[config.mk]
export PLATFORM = asap7
export DESIGN_NAME = rf_writeback_ctrl
export DESIGN_NICKNAME = d
export VERILOG_FILES = /design/src/rtl/rf_writeback_ctrl.sv
export SDC_FILE = /design/constraint.sdc
export NUM_CORES = 2
export LEC_CHECK = 0
export ABC_AREA = 1
export BUFFER_PORTS_ARGS = -buffer_cell BUFx4_ASAP7_75t_R
export CAP_MARGIN = 20
export CELL_PAD_IN_SITES_DETAIL_PLACEMENT = 0
export CELL_PAD_IN_SITES_GLOBAL_PLACEMENT = 1
export CORE_ASPECT_RATIO = 0.9
export CORE_MARGIN = 1
export CORE_UTILIZATION = 50
export CORNER = BC
export CTS_CLUSTER_DIAMETER = 40
export DETAILED_ROUTE_END_ITERATION = 16
export PLACE_DENSITY = 0.87
export SLEW_MARGIN = 15
export SYNTH_ARGS = -nofsm -noshare
export SYNTH_HDL_FRONTEND = slang
export SYNTH_SLANG_ARGS = --single-unit
[constraint.sdc]
# times in ps, capacitances in fF
create_clock -name clk -period 370 [get_ports clk]
set_input_delay 18.5 -clock clk [delete_from_list [all_inputs] [get_ports clk]]
set_output_delay 18.5 -clock clk [all_outputs]
set_load 5 [all_outputs]
[src/rtl/rf_writeback_ctrl.sv]
// Register-file writeback controller: zeroes the register file after reset, then
// schedules even/odd pipe results into per-pipe delay lines and writes each one
// back exactly "lat" cycles after it was presented.
module rf_writeback_ctrl #(
    parameter int  REG_WIDTH  = 128,
    parameter int  REG_COUNT  = 128,
    parameter int  PIPE_DEPTH = 7,
    localparam int ADDR_WIDTH = $clog2(REG_COUNT)
) (
    input  logic                  clk,
    input  logic                  reset,
    input  logic                  res_valid_even,
    input  logic                  res_valid_odd,
    input  logic [REG_WIDTH-1:0]  res_data_even,
    input  logic [REG_WIDTH-1:0]  res_data_odd,
    input  logic [ADDR_WIDTH-1:0] res_addr_even,
    input  logic [ADDR_WIDTH-1:0] res_addr_odd,
    input  logic [2:0]            res_lat_even,
    input  logic [2:0]            res_lat_odd,
    output logic [REG_WIDTH-1:0]  rt_wt_even,
    output logic [REG_WIDTH-1:0]  rt_wt_odd,
    output logic [ADDR_WIDTH-1:0] addr_rt_wt_even,
    output logic [ADDR_WIDTH-1:0] addr_rt_wt_odd,
    output logic                  wr_en_even,
    output logic                  wr_en_odd,
    output logic                  init_done,
    output logic                  wb_err
);

    localparam int HALF = REG_COUNT / 2;

    typedef enum logic [0:0] {StInit, StRun} state_e;

    state_e                r_state, w_state_next;
    logic [ADDR_WIDTH-1:0] r_cnt, w_cnt_next;
    logic                  r_done, w_done_next;
    logic                  r_err, w_err_next;

    // Index 0 = even pipe, 1 = odd pipe. Slot 0 of each line is the head that
    // drives the write port; an entry with latency d is inserted at slot d-1.
    logic [1:0][PIPE_DEPTH-1:0]                 r_v, w_v_next;
    logic [1:0][PIPE_DEPTH-1:0][ADDR_WIDTH-1:0] r_a, w_a_next;
    logic [1:0][PIPE_DEPTH-1:0][REG_WIDTH-1:0]  r_d, w_d_next;

    logic [1:0]                 w_in_valid;
    logic [1:0][ADDR_WIDTH-1:0] w_in_addr;
    logic [1:0][REG_WIDTH-1:0]  w_in_data;
    logic [1:0][2:0]            w_in_lat;
    logic                       w_en_even;
    logic                       w_en_odd;

    assign w_in_valid = {res_valid_odd, res_valid_even};
    assign w_in_addr  = {res_addr_odd, res_addr_even};
    assign w_in_data  = {res_data_odd, res_data_even};
    assign w_in_lat   = {res_lat_odd, res_lat_even};

    // Next state: zeroing sweep in INIT; shift, then insert/reject results in RUN.
    always_comb begin
        w_state_next = r_state;
        w_cnt_next   = r_cnt;
        w_done_next  = r_done;
        w_err_next   = r_err;
        for (int p = 0; p < 2; p++) begin
            w_v_next[p] = r_v[p] >> 1;
            w_a_next[p] = r_a[p] >> ADDR_WIDTH;
            w_d_next[p] = r_d[p] >> REG_WIDTH;
        end
        unique case (r_state)
            StInit: begin
                w_v_next       = '0;
                w_a_next       = '0;
                w_d_next       = '0;
                w_v_next[0][0] = 1'b1;
                w_a_next[0][0] = r_cnt;
                w_v_next[1][0] = 1'b1;
                w_a_next[1][0] = r_cnt + ADDR_WIDTH'(HALF);
                w_cnt_next     = r_cnt + ADDR_WIDTH'(1);
                if (r_cnt == ADDR_WIDTH'(HALF - 1)) begin
                    w_state_next = StRun;
                    w_done_next  = 1'b1;
                    w_cnt_next   = '0;
                end
            end
            StRun: begin
                for (int p = 0; p < 2; p++) begin
                    if (w_in_valid[p]) begin
                        if (w_in_lat[p] == 3'd0 || int'(w_in_lat[p]) > PIPE_DEPTH) begin
                            w_err_next = 1'b1;
                        end else begin
                            for (int k = 0; k < PIPE_DEPTH; k++) begin
                                if (int'(w_in_lat[p]) == k + 1) begin
                                    // Target slot already holds an older result: keep it.
                                    if (w_v_next[p][k]) begin
                                        w_err_next = 1'b1;
                                    end else begin
                                        w_v_next[p][k] = 1'b1;
                                        w_a_next[p][k] = w_in_addr[p];
                                        w_d_next[p][k] = w_in_data[p];
                                    end
                                end
                            end
                        end
                    end
                end
            end
            default: ;
        endcase
    end

    // State register with synchronous active-low reset.
    always_ff @(posedge clk) begin
        if (!reset) begin
            r_state <= StInit;
            r_cnt   <= '0;
            r_done  <= 1'b0;
            r_err   <= 1'b0;
            r_v     <= '0;
            r_a     <= '0;
            r_d     <= '0;
        end else begin
            r_state <= w_state_next;
            r_cnt   <= w_cnt_next;
            r_done  <= w_done_next;
            r_err   <= w_err_next;
            r_v     <= w_v_next;
            r_a     <= w_a_next;
            r_d     <= w_d_next;
        end
    end

    // Same-address heads: the odd write wins, the even one is suppressed.
    assign w_en_odd  = r_v[1][0];
    assign w_en_even = r_v[0][0] && !(r_v[1][0] && (r_a[1][0] == r_a[0][0]));

    assign wr_en_even      = w_en_even;
    assign wr_en_odd       = w_en_odd;
    assign addr_rt_wt_even = w_en_even ? r_a[0][0] : '0;
    assign addr_rt_wt_odd  = w_en_odd ? r_a[1][0] : '0;
    assign rt_wt_even      = w_en_even ? r_d[0][0] : '0;
    assign rt_wt_odd       = w_en_odd ? r_d[1][0] : '0;
    assign init_done       = r_done;
    assign wb_err          = r_err;

endmodule

==> flow_summary.json <==
{
  "clk_latency_ps": 84,
  "start_util": 0.5031,
  "async_flop_share": 0,
  "yosys_warnings": 1,
  "critPathLaunchType": "flop",
  "crit_end": "r_d[219]",
  "required_ps": 432,
  "h-tree-depth": 3,
  "r2r_cells": 5,
  "finalWirelength_um": 22470,
  "power.switching_uw": 3302,
  "regToRegSetupSlack_ps": 14,
  "status": "finished, violations left",
  "dp_hpwl_um": 13080,
  "final_cell_mix": "DFFHQNx1 (1,913), BUFx2 (1,591), AO21x1 (1,524), AOI21x1 (1,500), BUFx4 (553)",
  "syn_area_um2": 1009,
  "rsz0062_at_grt": "false",
  "area_growth_pct": 20.89,
  "timing.critical_path.arrival_ps": 418,
  "diodes": 0,
  "tightest_slew_ps": 351.8,
  "ant_nets": 0,
  "grt_max_degree": 151,
  "place.port_buffers": 553,
  "vias": 67948,
  "core-area_um2": 2005,
  "cts-resized-gates": 0,
  "drc": 0,
  "dr_wl_m4_um": 1892,
  "synthesis.nets": 6996,
  "holdWs_ps": 8.878,
  "drv_cap": 0,
  "p_clk_frac": 0.443,
  "yosysSeqAreaShare": 0.5533,
  "nFillCells": 8720,
  "end_kind": "flop",
  "die-area_um2": 2201,
  "avgSynthCellArea_um2": 0.1502,
  "crit_type": "flop to flop",
  "max-vdd-ir-drop_v": 0.007005,
  "wl_m2_um": 8554,
  "combPwrFrac": 0.056,
  "io_pins": 554,
  "layout_commonest_cell": "DFFHQNx1",
  "switching_share": 0.2121,
  "seqPwrFrac": 0.500,
  "finalCritPeriodShare": 0.9613,
  "netlist_instances": 6716,
  "p_leak_uw": 0.7294,
  "crit-reg2reg-launch": "r_state",
  "numClockSinks": 1914,
  "viasPerCell": 7.570,
  "wire_per_inst_um": 2.503,
  "drt-pass1-iter-count": 4,
  "chipWidth_um": 49.35,
  "gp_congestion": 0.5503,
  "min_path_type": "input port to flop",
  "pwr_density_cell_nw_per_um2": 12760,
  "finalSetupTns_ps": 0,
  "clockRootBuffer": "BUFx16f",
  "grt_pass1_wl_um": 34620,
  "drive_above_1_share": 0.3372,
  "reg2reg_to": "r_d[219]",
  "relSlewSlack": -0.09930,
  "hold_violations": 0,
  "gr-total-overflow": 0,
  "clk_pin_slew_ps": 15,
  "dp_slack_ps": 74.77,
  "failed_checks": "max-slew violations",
  "clock_skew_ps": 11.87,
  "grt_pass1_vias": 63829,
  "cts_tree": "done",
  "synth-seq-cells": 1914,
  "wl_m3_um": 11380,
  "nets": 8787,
  "internal_power_uw": 12260,
  "layout_setup_ws_ps": 14.32,
  "drt_iter0_drc": 1513,
  "cts_buffers": 92,
  "grt_use_total": 0.1201,
  "critPathLaunch": "r_state",
  "synth-main-ff-cell": "DFFHQNx1",
  "num_rows": 157,
  "die_y_um": 44.61,
  "final-max-slew-violation-count": 53,
  "yosysUniqueCellTypes": 33,
  "fmax_mhz": 2812,
  "min_period_ps": 355.7,
  "cp_max_fo": 150,
  "clock_path_buffers": 3,
  "setup_viol": 0
}
-- worst max-delay path, stage by stage (launching register included) --
cell and delay (ps):
DFFHQNx1 58, NOR2x2 31, INVx6 23, BUFx6f 36, AO21x1 50, AOI21x1 11
-- cell usage after synthesis, types with 2 or more instances --
| library cell | n | area [um2] |
|---|---|---|
| NAND2x1 | 135 | 11.81 |
| BUFx2 | 468 | 34.12 |
| BUFx3 | 89 | 7.786 |
| AOI21x1 | 1500 | 175.0 |
| INVx2 | 14 | 0.8165 |
| OAI21x1 | 13 | 1.516 |
| BUFx4f | 15 | 1.750 |
| AND2x2 | 285 | 24.93 |
| AOI211x1 | 2 | 0.3499 |
| OAI22x1 | 3 | 0.4374 |
| OA21x2 | 12 | 1.225 |
| NAND2x2 | 6 | 0.8748 |
| DFFHQNx1 | 1914 | 558.1 |
| AND3x1 | 18 | 1.575 |
| INVx4 | 2 | 0.1750 |
| NOR2x1 | 291 | 25.46 |
| NAND3x1 | 2 | 0.3208 |
| INVx3 | 3 | 0.2187 |
| OR4x1 | 2 | 0.2041 |
| BUFx12f | 2 | 0.5249 |
| AO21x1 | 1524 | 133.3 |
| AND4x1 | 2 | 0.2041 |
| BUFx6f | 11 | 1.604 |
| AO22x1 | 3 | 0.3937 |
| INVx1 | 285 | 12.47 |
| OA211x2 | 108 | 12.60 |
-- timing repair --
item | CTS | global route
endpoints found under the setup margin | 128 | 0
setup buffers | 2 | 0
hold buffers | 1480 | 99
endpoints found under the hold margin | 1912 | 344
-- cell type report --
type	instances	area, um2	area share
flip-flops and latches	1914	558.2	0.4577
well taps	393	11.46	0.009397
clock inverters	27	4.316	0.003539
clock buffers	143	50.24	0.04120
repair buffers	2282	189.6	0.1554
multi-input cells	3913	391.8	0.3213
inverters	304	14.00	0.01148
-- sequential cells by signal, summed over array words and instances, names as in the netlist --
register / cells
r_a: 98
wr_en_odd: 1
wb_err: 1
r_v: 13
r_d: 1792
r_state: 1
init_done: 1
r_cnt: 7
-- power groups by stage --
stage / Combinational [uW] / Clock, uW / Sequential (uW)
after floorplan: 374 / 0 / 8060
after global placement: 566 / 0 / 8060
after detailed placement: 568 / 0 / 8060
after CTS: 846 / 6920 / 7800
after global routing: 912 / 7130 / 7770
final: 879 / 6900 / 7790
-- worst min path at each step --
stage                                  start         to  slack, ps  cells after the start
after floorplan             res_addr_even[0]    r_a[42]         21                      1
after global placement             r_d[1238]  r_d[1110]         32                      1
after detailed placement           r_d[1183]  r_d[1055]         33                      1
after CTS                  res_data_even[44]   r_d[812]        -30                      5
after global routing        res_addr_even[1]    r_a[43]        0.5                      6
final                     res_data_even[123]   r_d[891]          9                      6
-- layer usage --
metal / GRT usage / part of all wire / vias up
M3: 0.2525 / 0.51 / 3636
M1: - / - / 26235
M2: 0.2885 / 0.38 / 37526
M5: 0.02223 / 0.029 / 4
M7: 0 / 0 / -
M6: 0 / 0 / 0
M4: 0.02092 / 0.084 / 547
-- metrics by stage --
stage	utilization	instance area, um2	total power (uW)	instances
finish	0.6082	1220	15560	8976
global route	0.6082	1220	15810	8976
CTS	0.6044	1212	15570	8876
detailed placement	0.5233	1049	8631	7224
global placement	0.5233	1049	8629	7224
floorplan	-	1009	8435	6716
-- cells by family after synthesis --
kind of cell / synth area share
buffers and inverters: 0.05894
AOI/OAI and AO/OA: 0.3224
xor gates and xnor gates: 0.0001590
DFF: 0.5533
and+or+nand+nor: 0.06521
No activity file was read; power rests on OpenSTA's default activity.
